===== src/rtl/fifo_lifo_pkg.sv =====
// fifo_lifo_pkg: shared constants and width helper for fifo_lifo_sc.
// Provides ordering-mode encodings and a clog2 used for pointer/count widths.
package fifo_lifo_pkg;

  localparam int MODE_FIFO = 0;
  localparam int MODE_LIFO = 1;

  function automatic int clog2(input int n);
    int r;
    r = 0;
    for (int i = 0; i < 31; i++) begin
      if ((1 << i) < n) r = i + 1;
    end
    return r;
  endfunction

endpackage


===== src/rtl/buf_mem.sv =====
// buf_mem: WIDTH x DEPTH storage, synchronous write, asynchronous read.
// Ports: i_clk, i_we, i_waddr, i_wdata (write side); i_raddr, o_rdata (read).
module buf_mem #(
  parameter int WIDTH = 32,
  parameter int DEPTH = 16,
  parameter int AW    = 4
) (
  input  logic             i_clk,
  input  logic             i_we,
  input  logic [AW-1:0]    i_waddr,
  input  logic [WIDTH-1:0] i_wdata,
  input  logic [AW-1:0]    i_raddr,
  output logic [WIDTH-1:0] o_rdata
);

  logic [WIDTH-1:0] r_mem [DEPTH];

  always_ff @(posedge i_clk) begin
    if (i_we) r_mem[i_waddr] <= i_wdata;
  end

  assign o_rdata = r_mem[i_raddr];

endmodule


===== src/rtl/fifo_lifo_sc.sv =====
// fifo_lifo_sc: single-clock FIFO/LIFO buffer with occupancy, thresholds,
// read-valid strobe and sticky error flags.
// Ports: Clk, Rst (async high); Datain/Wren/Rden/Clrerr in;
// Dataout/Rdvalid, Full/Empty/Almfull/Almempty, Count, Overflow/Underflow out.
module fifo_lifo_sc
  import fifo_lifo_pkg::*;
#(
  parameter int WIDTH       = 32,
  parameter int DEPTH       = 16,
  parameter int MODE        = MODE_FIFO,
  parameter int ALMFULL_TH  = DEPTH - 2,
  parameter int ALMEMPTY_TH = 2
) (
  input  logic                  Clk,
  input  logic                  Rst,
  input  logic [WIDTH-1:0]      Datain,
  input  logic                  Wren,
  input  logic                  Rden,
  input  logic                  Clrerr,
  output logic [WIDTH-1:0]      Dataout,
  output logic                  Rdvalid,
  output logic                  Full,
  output logic                  Empty,
  output logic                  Almfull,
  output logic                  Almempty,
  output logic [clog2(DEPTH):0] Count,
  output logic                  Overflow,
  output logic                  Underflow
);

  localparam int AW = clog2(DEPTH);
  localparam int CW = AW + 1;

  localparam logic [CW-1:0] LP_DEPTH = CW'(DEPTH);
  localparam logic [CW-1:0] LP_AF    = CW'(ALMFULL_TH);
  localparam logic [CW-1:0] LP_AE    = CW'(ALMEMPTY_TH);

  logic [CW-1:0]    r_count;
  logic [WIDTH-1:0] r_dout;
  logic             r_rdvalid;
  logic             r_ovf;
  logic             r_unf;

  logic             w_full;
  logic             w_empty;
  logic             w_wr_ok;
  logic             w_rd_ok;
  logic [AW-1:0]    w_waddr;
  logic [AW-1:0]    w_raddr;
  logic [WIDTH-1:0] w_rdata;

  assign w_full  = (r_count == LP_DEPTH);
  assign w_empty = (r_count == '0);

  // A full buffer still takes a write when a read frees a slot the same edge.
  assign w_wr_ok = Wren & (~w_full | Rden);
  assign w_rd_ok = Rden & ~w_empty;

  if (MODE == MODE_LIFO) begin : g_lifo
    logic [AW-1:0] w_top;
    // Count == DEPTH truncates to 0, so top wraps to DEPTH-1.
    assign w_top   = r_count[AW-1:0] - AW'(1);
    assign w_raddr = w_top;
    // Push+pop replaces the old top in place.
    assign w_waddr = w_rd_ok ? w_top : r_count[AW-1:0];
  end else begin : g_fifo
    logic [AW-1:0] r_wptr;
    logic [AW-1:0] r_rptr;
    always_ff @(posedge Clk or posedge Rst) begin
      if (Rst) begin
        r_wptr <= '0;
        r_rptr <= '0;
      end else begin
        if (w_wr_ok) r_wptr <= r_wptr + AW'(1);
        if (w_rd_ok) r_rptr <= r_rptr + AW'(1);
      end
    end
    assign w_waddr = r_wptr;
    assign w_raddr = r_rptr;
  end

  buf_mem #(
    .WIDTH (WIDTH),
    .DEPTH (DEPTH),
    .AW    (AW)
  ) u_mem (
    .i_clk   (Clk),
    .i_we    (w_wr_ok),
    .i_waddr (w_waddr),
    .i_wdata (Datain),
    .i_raddr (w_raddr),
    .o_rdata (w_rdata)
  );

  always_ff @(posedge Clk or posedge Rst) begin
    if (Rst) begin
      r_count   <= '0;
      r_dout    <= '0;
      r_rdvalid <= 1'b0;
    end else begin
      unique case ({w_wr_ok, w_rd_ok})
        2'b10:   r_count <= r_count + CW'(1);
        2'b01:   r_count <= r_count - CW'(1);
        default: r_count <= r_count;
      endcase
      // Async read sees pre-write contents, so push+pop returns old data.
      if (w_rd_ok) r_dout <= w_rdata;
      r_rdvalid <= w_rd_ok;
    end
  end

  always_ff @(posedge Clk or posedge Rst) begin
    if (Rst) begin
      r_ovf <= 1'b0;
      r_unf <= 1'b0;
    end else if (Clrerr) begin
      r_ovf <= 1'b0;
      r_unf <= 1'b0;
    end else begin
      if (Wren & ~w_wr_ok) r_ovf <= 1'b1;
      if (Rden & ~w_rd_ok) r_unf <= 1'b1;
    end
  end

  assign Dataout   = r_dout;
  assign Rdvalid   = r_rdvalid;
  assign Full      = w_full;
  assign Empty     = w_empty;
  assign Almfull   = (r_count >= LP_AF);
  assign Almempty  = (r_count <= LP_AE);
  assign Count     = r_count;
  assign Overflow  = r_ovf;
  assign Underflow = r_unf;

endmodule


===== config.mk =====
export PLATFORM = asap7
export DESIGN_NAME = fifo_lifo_sc
export DESIGN_NICKNAME = d
export VERILOG_FILES = /design/src/rtl/fifo_lifo_pkg.sv /design/src/rtl/buf_mem.sv /design/src/rtl/fifo_lifo_sc.sv
export SDC_FILE = /design/constraint.sdc
export NUM_CORES = 1
export LEC_CHECK = 0
export BUFFER_PORTS_ARGS = -buffer_cell BUFx4_ASAP7_75t_R
export CORE_UTILIZATION = 50
export CORNER = TC
export CTS_CLUSTER_DIAMETER = 10
export DETAILED_ROUTE_END_ITERATION = 12
export GPL_ROUTABILITY_DRIVEN = 0
export PLACE_DENSITY = 0.69
export RECOVER_POWER = 100
export SLEW_MARGIN = 5
export SYNTH_ARGS = -nofsm -noshare
export SYNTH_HDL_FRONTEND = slang
export SYNTH_SLANG_ARGS = --single-unit
export TNS_END_PERCENT = 50

===== constraint.sdc =====
# times in ps, capacitances in fF
create_clock -name Clk -period 810 [get_ports Clk]
set_clock_uncertainty 10 [all_clocks]
set_input_delay 0 -clock Clk [delete_from_list [all_inputs] [get_ports Clk]]
set_output_delay 0 -clock Clk [all_outputs]
set_load 5 [all_outputs]

==> results of run 1 <==
## worst min-delay path: cells and delay by family
| kind | cells | cell delay [ps] |
|---|---|---|
| AOI/OAI and AO/OA | 1 | 29 |
| buffers and inverters | 5 | 106 |
## area by class of cell
class	count	area [µm²]	area share
Inverter	54	2.464	0.006350
Sequential cell	560	167.5	0.4317
Timing Repair Buffer	293	23.95	0.06173
Clock inverter	8	1.181	0.003044
Tap cell	248	7.232	0.01864
Multi-Input combinational cell	1805	171.0	0.4407
Tie cell	48	2.100	0.005411
Clock buffer	50	12.61	0.03250
## routing by layer
metal | track usage | vias to the layer above | wire (µm)
M7 | 0 | - | 0
M6 | 0 | 0 | 0
M5 | 0.01043 | 0 | 103
M4 | 0.01704 | 97 | 696
M3 | 0.2260 | 1269 | 3767
M2 | 0.2669 | 13650 | 3085
M1 | - | 9232 | -
## path summary, 6_finish.rpt
check / from / to / cells past startpoint
setup / recovery: Count[4] / g_fifo.r_rptr[3] / 6
hold / removal: Datain[24] / u_mem.r_mem[4][24] / 6
setup reg to reg: Count[4] / g_fifo.r_rptr[3] / 6
hold reg to reg: Dataout[15] / Dataout[15] / 1
max in group asynchronous: Rst / Dataout[4] / 9
min in group asynchronous: Rst / g_fifo.r_rptr[3] / 8
## power by group through the flow
stage               sequential [mW]  clock, mW  combinational, mW
finish                         1.92      0.618               1.97
global placement               1.94          0               1.89
detailed placement             1.95          0               1.91
global route                   1.94      0.644               2.05
CTS                            1.92      0.622               1.95
floorplan                      1.91          0               1.76
## cells by family (layout without fill, tap and decap cells)
kind of cell	Yosys count	in the layout	share of synthesized area
fa+ha+maj	2	2	0.001115
other cells	1	48	0.0001195
xor+xnor	8	8	0.003545
compound gates	952	952	0.2578
flops	560	560	0.4576
simple gates	843	843	0.2053
buf+inv	304	405	0.07448
## timing repair
action | 4_1_cts | 5_1_grt
setup buffers | 0 | 0
hold buffers | 187 | 0
endpoints found under the hold margin | 571 | 0
## flip-flops by register name, summed over array words and instances, names as in the netlist
name	flops
Count	5
Underflow	1
Overflow	1
g_fifo.r_rptr	4
Dataout	32
g_fifo.r_wptr	4
Rdvalid	1
u_mem.r_mem	512
## through the flow
step / power [mW] / std cells / area (µm²) / utilization
floorplan: 3.667 / 2717 / 368.1 / -
global placement: 3.830 / 2821 / 361.7 / 0.5012
detailed placement: 3.852 / 2821 / 361.7 / 0.5012
CTS: 4.497 / 3066 / 389.1 / 0.5392
global route: 4.639 / 3066 / 388.0 / 0.5377
finish: 4.503 / 3066 / 388.0 / 0.5377
## cells in the final DEF, fill, tap and decap left out, drive strengths merged
cell type,Yosys,layout
AO21,721,721
DFFHQN,512,512
NOR2,487,487
BUF,250,343
AND2,228,228
AO221,62,62
INV,54,60
DFFASRHQN,48,48
TIEHI,1,48
NAND2,43,43
OR2,39,39
OA21,39,39
AO22,38,38
OA211,37,37
OA33,25,25
OAI21,25,25
OR4,13,13
AND5,8,8
XNOR2,8,8
AND3,7,7
AND4,7,7
NAND3,6,6
OR3,3,3
AOI21,2,2
NOR3,2,2
AOI211,2,2
FA,2,2
CKINVDC,0,2
AOI221,1,1
==> impl_results.rst, run 1 <==
.. list-table::
   :header-rows: 1

   * - Metric
     - Value
   * - Result of the run
     - finished, violations left
   * - Violations in the final reports
     - max-slew violations
   * - WP buf/inv
     - 2
   * - Crit-path cells
     - AND5x1, OR2x2, BUFx2, INVx2, AND3x1, XNOR2x2
   * - Antenna Nets Post-Route
     - 0
   * - Worst EP arrival
     - 687 ps
   * - Crit Path Max Fanout
     - 73
   * - Remaining design rule violation count
     - 0
   * - Final-report max-slew violation count
     - 659
   * - Overall die height
     - 29.06 µm
   * - Start-to-end type of the worst setup path
     - flip-flop to flip-flop
   * - Detailed Route WL
     - 7654 µm
   * - Upper clock frequency limit
     - 1.630 GHz
   * - Total power divided by cell area
     - 11610 mW/mm²
   * - Leading post-synthesis cells by instance count
     - AO21x1 (609), DFFHQNx1 (512), NOR2x1 (486)
   * - GRT Util Overall
     - 0.1073
   * - Minimum clock period after layout
     - 613.7 ps
   * - Count of clock tree sinks
     - 560
   * - Combinational group share of total power
     - 0.437
   * - First-pass GRT wire length
     - 11740 µm
   * - Final setup violation count
     - 0
   * - Count of different cell masters after synthesis
     - 39
   * - Share of total power in sequential cells
     - 0.426
   * - Slack of the worst reg-to-reg path
     - 196 ps
   * - Filler instances
     - 3617
   * - Worst-skew pair later-pin latency
     - 106 ps
   * - Number of placed I/O pins
     - 81
   * - Post-route fraction of the period consumed by the critical path
     - 0.7576
   * - Setup slack of the critical path after layout
     - 196.3 ps
   * - Vias in the first global route
     - 22120
   * - Max-slew headroom at the worst pin
     - -0.1874
   * - Sum Neg Setup Slack
     - 0 ps
   * - Hold Fails Final Rpt
     - 0
   * - Fraction of power spent switching nets
     - 0.3197
   * - Top area cells in the synthesized netlist
     - DFFHQNx1 (41%), AO21x1 (15%), NOR2x1 (12%)
   * - Chip width
     - 29.06 µm
   * - Switching power
     - 1.440 mW
   * - Max stage delay on crit path
     - 168 ps
   * - Post-DP HPWL
     - 3895 µm
   * - Worst hold margin
     - 4.500 ps
   * - RSZ-0062 raised after global routing
     - no
   * - Core Region
     - 721.7 µm²
   * - Leftover overflow at the end of global routing
     - 0
   * - Main flop type after synthesis
     - DFFHQNx1
   * - Number of synthesized register bits
     - 560
   * - Share of async-settable or async-resettable flops after synthesis
     - 0.08571
   * - Full die area
     - 844.3 µm²
   * - Part of the total power dissipated in the clock network
     - 0.137
   * - Crit path capture type
     - flip-flop
   * - Required @ worst endpoint
     - 883 ps
   * - Root Buffer Master
     - BUFx8
   * - Gate Count Post-Synth
     - 2670
   * - Number of placement rows
     - 99
   * - Path type of the worst min-delay path
     - primary input to flip-flop
   * - Yosys top cell by area
     - DFFHQNx1
   * - Number of buffers inserted by port buffering
     - 80
   * - Initial core utilization
     - 0.5072
   * - Share of post-route cells with drive strength above 1
     - 0.2988
   * - Maximum buffer depth of the clock tree
     - 3
   * - Count of routing violations after the opening detailed-route iteration
     - 599
   * - Antenna cell count
     - 0
   * - Total clock buffers created by CTS
     - 31
   * - Number of cells upsized or downsized after cts
     - 0
   * - Worst slack after detailed placement
     - 345.3 ps
   * - Avg Synthesized Cell Area
     - 0.1371 µm²
   * - Maximum number of pins on one net before global-route repair
     - 259
   * - Share of the synthesized area in the top cell type
     - 0.4079
   * - Drt wl/cell
     - 2.496 µm
   * - Dominant delay contributor by cell family on the critical path
     - buffers and inverters
   * - Mapped cell area
     - 366.0 µm²
   * - Slowest stage cell on the critical path
     - INVx2
   * - Leakage dissipation
     - 300.2 nW
   * - Sequential-to-total area share from yosys stat
     - 0.4576
   * - Final net count
     - 2832
   * - Clock tree from TritonCTS
     - built
   * - Number of H-tree branching levels
     - 1
   * - Clock slew at reported path FFs
     - 19 ps
   * - Max IR drop VDD
     - 4.546 mV
   * - Transition at the pin with the smallest max-transition slack
     - 380.0 ps
   * - Category of the worst setup path launch point
     - flip-flop
   * - Vias per cell
     - 7.908
   * - Area added between synthesis and finish
     - 6.007%
   * - Library cell with the highest instance count after synthesis
     - AO21x1
   * - DRT Pass-1 Iters
     - 4
   * - Reported max-cap violation count
     - 0
   * - Design internal power
     - 3.063 mW
   * - Number of warning messages in the yosys log
     - 1
   * - Vias
     - 24250
(Power assumes the default switching activity.)
==> run 2: changes to the inputs <==
--- a/config.mk
+++ b/config.mk
@@ -11,7 +11,7 @@
 export CTS_CLUSTER_DIAMETER = 10
 export DETAILED_ROUTE_END_ITERATION = 12
 export GPL_ROUTABILITY_DRIVEN = 0
-export PLACE_DENSITY = 0.69
+export PLACE_DENSITY = 0.71
 export RECOVER_POWER = 100
 export SLEW_MARGIN = 5
 export SYNTH_ARGS = -nofsm -noshare
==> constraint.sdc (replaced) <==
# times in ps, capacitances in fF
create_clock -name Clk -period 500 [get_ports Clk]
set_clock_uncertainty 10 [all_clocks]
set_input_delay 0 -clock Clk [delete_from_list [all_inputs] [get_ports Clk]]
set_output_delay 0 -clock Clk [all_outputs]
set_load 5 [all_outputs]
==> run 2 against run 1 <==
Net effect: the run still ends with max-slew violations unresolved; cell count grew 0.39%; critical path depth stayed put; die area unchanged; cell area increased by 0.17%; critical path type unchanged; largest cell class unchanged.
==> impl_results.rst, run 2 (synthesis gave the netlist of run 1 again) <==
.. list-table::
   :header-rows: 1

   * - Metric
     - Value
   * - GRT Util Overall
     - 0.1077 (+0.0003853)
   * - Crit Path Max Fanout
     - 258 (+250%)
   * - Most common library cell in the layout ignoring fill and taps
     - AO21x1
   * - Required @ worst endpoint
     - 564 ps (-319 ps)
   * - Leakage dissipation
     - 303.0 nW (+0.93%)
   * - Filler instances
     - 3523 (-2.6%)
   * - Remaining design rule violation count
     - 0 (unchanged)
   * - Final-report max-slew violation count
     - 205 (-69%)
   * - Area added between synthesis and finish
     - 6.182%
   * - Total clock buffers created by CTS
     - 29 (-6.5%)
   * - Number of cells upsized or downsized after cts
     - 0 (unchanged)
   * - Minimum clock period after layout
     - 457.2 ps (-156.4 ps)
   * - Vias per cell
     - 7.932 (+0.30%)
   * - Maximum buffer depth of the clock tree
     - 3 (unchanged)
   * - Number of placed I/O pins
     - 81 (unchanged)
   * - Violations in the final reports
     - max-slew violations
   * - Core Region
     - 721.7 µm² (unchanged)
   * - Highest-count cells in the layout ignoring fill and taps
     - AO21x1 (609), DFFHQNx1 (512), NOR2x1 (486), AND2x2 (228), BUFx2 (214)
   * - Upper clock frequency limit
     - 2.187 GHz (+34%)
   * - Hold Fails Final Rpt
     - 0 (unchanged)
   * - Vias
     - 24420 (+0.69%)
   * - Sum Neg Setup Slack
     - 0 ps (unchanged)
   * - Drt wl/cell
     - 2.510 µm (+0.53%)
   * - Transition at the pin with the smallest max-transition slack
     - 367.2 ps (-12.78 ps)
   * - First-pass GRT wire length
     - 11820 µm (+0.71%)
   * - Category of the worst setup path launch point
     - flip-flop
   * - Antenna Nets Post-Route
     - 0 (unchanged)
   * - Slowest stage cell on the critical path
     - BUFx6f
   * - Overall die height
     - 29.06 µm (unchanged)
   * - Worst slack after detailed placement
     - 110.3 ps (-235.0 ps)
   * - DRT Pass-1 Iters
     - 6 (+2)
   * - Full die area
     - 844.3 µm² (unchanged)
   * - Reported max-cap violation count
     - 0 (unchanged)
   * - Worst EP arrival
     - 521 ps (-165 ps)
   * - Maximum number of pins on one net before global-route repair
     - 259 (unchanged)
   * - Setup slack of the critical path after layout
     - 42.76 ps (-153.6 ps)
   * - Total power divided by cell area
     - 18650 mW/mm² (+61%)
   * - Count of routing violations after the opening detailed-route iteration
     - 628 (+4.8%)
   * - Antenna cell count
     - 0 (unchanged)
   * - Leftover overflow at the end of global routing
     - 0 (unchanged)
   * - Start-to-end type of the worst setup path
     - flip-flop to flip-flop
   * - Clock slew at reported path FFs
     - 20 ps (about the same)
   * - Initial core utilization
     - 0.5072 (unchanged)
   * - Post-route fraction of the period consumed by the critical path
     - 0.9145 (+0.1569)
   * - Crit-path cells
     - BUFx6f, AND2x2, AO21x1, AO221x1, OA33x2, OAI21x1
   * - Root Buffer Master
     - BUFx8
   * - Max stage delay on crit path
     - 98 ps (-70 ps)
   * - Final net count
     - 2849 (+0.60%)
   * - Chip width
     - 29.06 µm (unchanged)
   * - Crit path capture type
     - flip-flop
   * - Final setup violation count
     - 0 (unchanged)
   * - Path type of the worst min-delay path
     - primary input to flip-flop
   * - Register with the most flip-flops
     - u_mem.r_mem
   * - Number of placement rows
     - 99 (unchanged)
   * - Number of flip-flops under the largest register name
     - 512 (unchanged)
   * - Max-slew headroom at the worst pin
     - -0.1475 (+0.03993)
   * - Cells on worst reg2reg path
     - 6 (unchanged)
   * - Cell count of the worst hold path
     - 6 (unchanged)
   * - Result of the run
     - finished, violations left
   * - Count of clock tree sinks
     - 560 (unchanged)
   * - Clock tree from TritonCTS
     - built
   * - RSZ-0062 raised after global routing
     - no
   * - Number of buffers inserted by port buffering
     - 80 (unchanged)
   * - Worst-skew pair later-pin latency
     - 102 ps (-3 ps)
   * - Number of H-tree branching levels
     - 1 (unchanged)
   * - Detailed Route WL
     - 7725 µm (+0.93%)
   * - Post-DP HPWL
     - 4204 µm (+7.9%)
   * - Max IR drop VDD
     - 8.167 mV (+80%)
   * - Vias in the first global route
     - 22120 (+0.023%)
   * - Share of post-route cells with drive strength above 1
     - 0.3014 (+0.002620)
## run 2: changes by cell type in the layout (fill, tap and decap cells not counted), sizes merged
cell	previous run	this run
BUF	343	361
INV	60	55
CKINVDC	2	1
## run 2: metal layers
metal | global-route usage | share of wire | vias to the layer above | routed length, µm
M1 | - | - | 9262 | -
M5 | 0.01247 | 0.015 | 0 | 116
M3 | 0.2233 | 0.49 | 1379 | 3749
M4 | 0.01460 | 0.098 | 117 | 760
M7 | 0 | 0 | - | 0
M6 | 0 | 0 | 0 | 0
M2 | 0.2724 | 0.40 | 13660 | 3098
## run 2: metrics by stage
step                      hold slack (ps)  area [µm²]  utilization  instances  total power [mW]
after floorplan                    -13.07       368.1            -       2717             5.941
after global placement              11.22       364.5       0.5050       2842             6.229
after detailed placement            11.33       364.5       0.5050       2842             6.269
after CTS                          0.5191       389.8       0.5402       3078             7.235
after global routing                2.500       388.7       0.5385       3078             7.465
final                               6.049       388.7       0.5385       3078             7.250
## run 2: cell type report
cell class / instances / area, µm² / share of cell area
inverter: 54 / 2.449 / 0.006302
clock inverter: 2 / 0.5249 / 0.001350
sequential: 560 / 167.5 / 0.4309
clock buffer: 49 / 11.37 / 0.02926
tap: 248 / 7.232 / 0.01861
timing repair buffer: 312 / 26.51 / 0.06820
multi-input combinational: 1805 / 171.0 / 0.4399
tie: 48 / 2.100 / 0.005402
## run 2: what timing repair did
item	CTS	global route
endpoints found under the hold margin	579	0
setup buffers	0	0
hold buffers	185	0
## run 2: critical path: cells and delay by family (launching register included)
kind            cells  cell delay, ps
buf+inv             1              98
flops               1              80
simple gates        1              72
compound gates      4             107
## run 2: where the power goes
| part | internal (mW) | switching [mW] | total [mW] | leakage [nW] |
|---|---|---|---|---|
| combinational | 1.84 | 1.39 | 3.22 | 159 |
| sequential | 2.61 | 0.494 | 3.10 | 126 |
| clock | 0.470 | 0.455 | 0.925 | 17.7 |
| total | 4.91 | 2.34 | 7.25 | 303 |
## run 2: path summary, 6_finish.rpt
| kind | end | start | slack [ps] |
|---|---|---|---|
| setup reg to reg | Dataout[14] | g_fifo.r_rptr[0] | 43 |
| min in group asynchronous | Overflow | Rst | 39 |
| hold reg to reg | Dataout[14] | Dataout[14] | 46 |
| max in group asynchronous | Dataout[0] | Rst | 359 |
| hold / removal | u_mem.r_mem[9][23] | Datain[23] | 6 |
| setup / recovery | Dataout[14] | g_fifo.r_rptr[0] | 43 |
==> run 3: changes to the inputs <==
==> constraint.sdc (replaced) <==
# times in ps, capacitances in fF
create_clock -name Clk -period 500 [get_ports Clk]
set_clock_uncertainty 10 [all_clocks]
set_input_delay 25 -clock Clk [delete_from_list [all_inputs] [get_ports Clk]]
set_output_delay 25 -clock Clk [all_outputs]
set_load 5 [all_outputs]
==> run 3 against run 2 <==
Net effect: cell count decreased by 1.2%; global-route usage decreased by 0.13 points; critical path depth did not move; cell area is essentially flat; the run still ends with max-slew violations unresolved; die area unchanged; core utilization about the same; wire length decreased by 1.8%; combinational power is essentially flat.
==> impl_results.rst, run 3 (synthesis gave the netlist of run 1 again) <==
.. list-table::
   :header-rows: 1

   * - Metric
     - Value
   * - Antenna cell count
     - 0 (unchanged)
   * - Register with the most flip-flops
     - u_mem.r_mem
   * - RSZ-0062 raised after global routing
     - no
   * - Worst slack after detailed placement
     - 115.1 ps (+4.849 ps)
   * - Post-route insts no fill
     - 3041 (-1.2%)
   * - Post-route cell area
     - 388.5 µm² (about the same)
   * - Placed cells
     - 2842 (unchanged)
   * - Violations in the final reports
     - max-slew violations
   * - Setup slack of the critical path after layout
     - 5.273 ps (-37.48 ps)
   * - Minimum clock period after layout
     - 494.7 ps (+37.48 ps)
   * - Crit path capture type
     - flip-flop
   * - Detailed Route WL
     - 7583 µm (-1.8%)
   * - Leakage dissipation
     - 305.3 nW (+0.75%)
   * - Most common library cell in the layout ignoring fill and taps
     - AO21x1
   * - First-pass GRT wire length
     - 11680 µm (-1.2%)
   * - Clock tree from TritonCTS
     - built
   * - Number of placement rows
     - 99 (unchanged)
   * - Count of clock tree sinks
     - 560 (unchanged)
   * - Required @ worst endpoint
     - 563 ps (-2 ps)
   * - Number of flip-flops under the largest register name
     - 512 (unchanged)
   * - Worst R2R Start
     - g_fifo.r_rptr[0]
   * - Number of placed I/O pins
     - 81 (unchanged)
   * - Remaining design rule violation count
     - 0 (unchanged)
   * - Core Region
     - 721.7 µm² (unchanged)
   * - Cells on worst reg2reg path
     - 6 (unchanged)
   * - Terminus of the critical flop-to-flop path
     - Dataout[11]
   * - Antenna Nets Post-Route
     - 0 (unchanged)
   * - Result of the run
     - finished, violations left
   * - Post-route fraction of the period consumed by the critical path
     - 0.9895 (+0.07497)
   * - Worst EP arrival
     - 557 ps (+36 ps)
   * - Total power divided by cell area
     - 19010 mW/mm² (+1.9%)
   * - Count of routing violations after the opening detailed-route iteration
     - 583 (-7.2%)
   * - Number of cells upsized or downsized after cts
     - 0 (unchanged)
   * - Transition at the pin with the smallest max-transition slack
     - 411.2 ps (+43.99 ps)
   * - Max stage delay on crit path
     - 80 ps (-17 ps)
   * - Worst Hold Endpoint
     - Underflow
   * - Full die area
     - 844.3 µm² (unchanged)
   * - Path type of the worst min-delay path
     - primary input to flip-flop
   * - Maximum number of pins on one net before global-route repair
     - 259 (unchanged)
   * - Max-slew headroom at the worst pin
     - -0.2850 (-0.1375)
   * - WP buf/inv
     - 1 (unchanged)
   * - Chip width
     - 29.06 µm (unchanged)
   * - Placed instance area
     - 364.0 µm² (-0.11%)
   * - Overall die height
     - 29.06 µm (unchanged)
   * - Initial core utilization
     - 0.5072 (unchanged)
   * - Share of post-route cells with drive strength above 1
     - 0.2925 (-0.008896)
   * - Vias in the first global route
     - 21920 (-0.92%)
   * - Number of buffers inserted by port buffering
     - 80 (unchanged)
   * - Final net count
     - 2809 (-1.4%)
   * - Worst-skew pair later-pin latency
     - 105 ps (+2 ps)
   * - Crit-path cells
     - BUFx10, AND2x2, AO21x1, AO221x1, OA33x2, OAI21x1
   * - Drt wl/cell
     - 2.494 µm (-0.64%)
   * - Highest-count cells in the layout ignoring fill and taps
     - AO21x1 (609), DFFHQNx1 (512), NOR2x1 (486), AND2x2 (228), BUFx2 (169)
   * - Post CTS Setup Buffer Count
     - 0 (unchanged)
   * - Vias
     - 23900 (-2.1%)
   * - Sum Neg Setup Slack
     - 0 ps (unchanged)
   * - DRT Pass-1 Iters
     - 5 (-1)
   * - Slack of the worst reg-to-reg path
     - 5 ps (-37 ps)
   * - GRT Util Overall
     - 0.1064 (-0.001265)
   * - Total clock buffers created by CTS
     - 30 (+3.4%)
   * - Category of the worst setup path launch point
     - flip-flop
   * - Beginning of the worst hold path
     - Clrerr
   * - Hold Fails Final Rpt
     - 0 (unchanged)
   * - Vias per cell
     - 7.858 (-0.93%)
   * - Clock slew at reported path FFs
     - 20 ps (about the same)
   * - Start-to-end type of the worst setup path
     - flip-flop to flip-flop
   * - Upper clock frequency limit
     - 2.021 GHz (-7.6%)
   * - Hold buffers post-CTS
     - 144 (-22%)
   * - Final setup violation count
     - 0 (unchanged)
   * - Crit Path Max Fanout
     - 258 (unchanged)
   * - Area added between synthesis and finish
     - 6.146% (about the same)
   * - Leftover overflow at the end of global routing
     - 0 (unchanged)
   * - Number of H-tree branching levels
     - 1 (unchanged)
   * - Final-report max-slew violation count
     - 72 (-65%)
   * - Root Buffer Master
     - BUFx8
   * - Dominant delay contributor by cell family on the critical path
     - compound AO/OA/AOI/OAI gates
   * - Crit path depth
     - 6 (unchanged)
   * - Cell count of the worst hold path
     - 7 (+1)
   * - Slowest stage cell on the critical path
     - DFFASRHQNx1
   * - Reported max-cap violation count
     - 0 (unchanged)
   * - Maximum buffer depth of the clock tree
     - 3 (unchanged)
   * - Max IR drop VDD
     - 6.279 mV (-23%)
   * - Post-DP HPWL
     - 4138 µm (-1.6%)
[run 3: cell types whose count changed in the layout (fill, tap and decap cells not counted), sizes merged]
cell and delta:
BUF -42, CKINVDC -1, INV +6
[run 3: final cells by class]
type / count / area (µm²)
fill: 3544 / 333.2
multi-input combinational: 1805 / 171.0
inverter: 54 / 2.464
timing repair buffer: 271 / 23.33
sequential: 560 / 167.5
clock inverter: 7 / 0.7144
clock buffer: 48 / 14.22
tap: 248 / 7.232
tie: 48 / 2.100
[run 3: where the power goes]
group | switching, mW | leakage, nW | internal (mW)
registers | 0.494 | 126 | 2.61
clock network | 0.471 | 23.3 | 0.617
logic | 1.37 | 156 | 1.82
[run 3: tightest hold or removal path, stage by stage]
cell	delay [ps]
BUFx2	13
BUFx2	16
BUFx2	16
BUFx4	21
BUFx2	19
NOR2x1	10
BUFx2	17
[run 3: metrics by stage]
| step | hold slack, ps | utilization | power [mW] |
|---|---|---|---|
| after detailed placement | 36.55 | 0.5044 | 6.258 |
| after CTS | 1.204 | 0.5397 | 7.382 |
| after global routing | 2.700 | 0.5384 | 7.603 |
| final | 6.403 | 0.5384 | 7.387 |
| after floorplan | 11.93 | - | 5.941 |
| after global placement | 36.38 | 0.5044 | 6.219 |
[run 3: metal layers]
layer	vias to the layer above	track usage	part of all wire	wire (µm)
M3	1441	0.2191	0.49	3692
M7	-	0	0	0
M5	0	0.01195	0.014	104
M1	9185	-	-	-
M6	0	0	0	0
M4	111	0.01777	0.11	809
M2	13160	0.2684	0.39	2977
[run 3: how the worst max path moves through the flow]
stage | from | endpoint | slack, ps
6_report | g_fifo.r_rptr[0] | Dataout[11] | 5
5_1_grt | Count[3] | u_mem.r_mem[5][14] | 44
3_5_place_dp | Count[3] | u_mem.r_mem[14][17] | 115
4_1_cts | Count[3] | u_mem.r_mem[14][10] | 92
3_3_place_gp | g_fifo.r_rptr[0] | Dataout[5] | 116
2_1_floorplan | Count[3] | Count[3] | 125
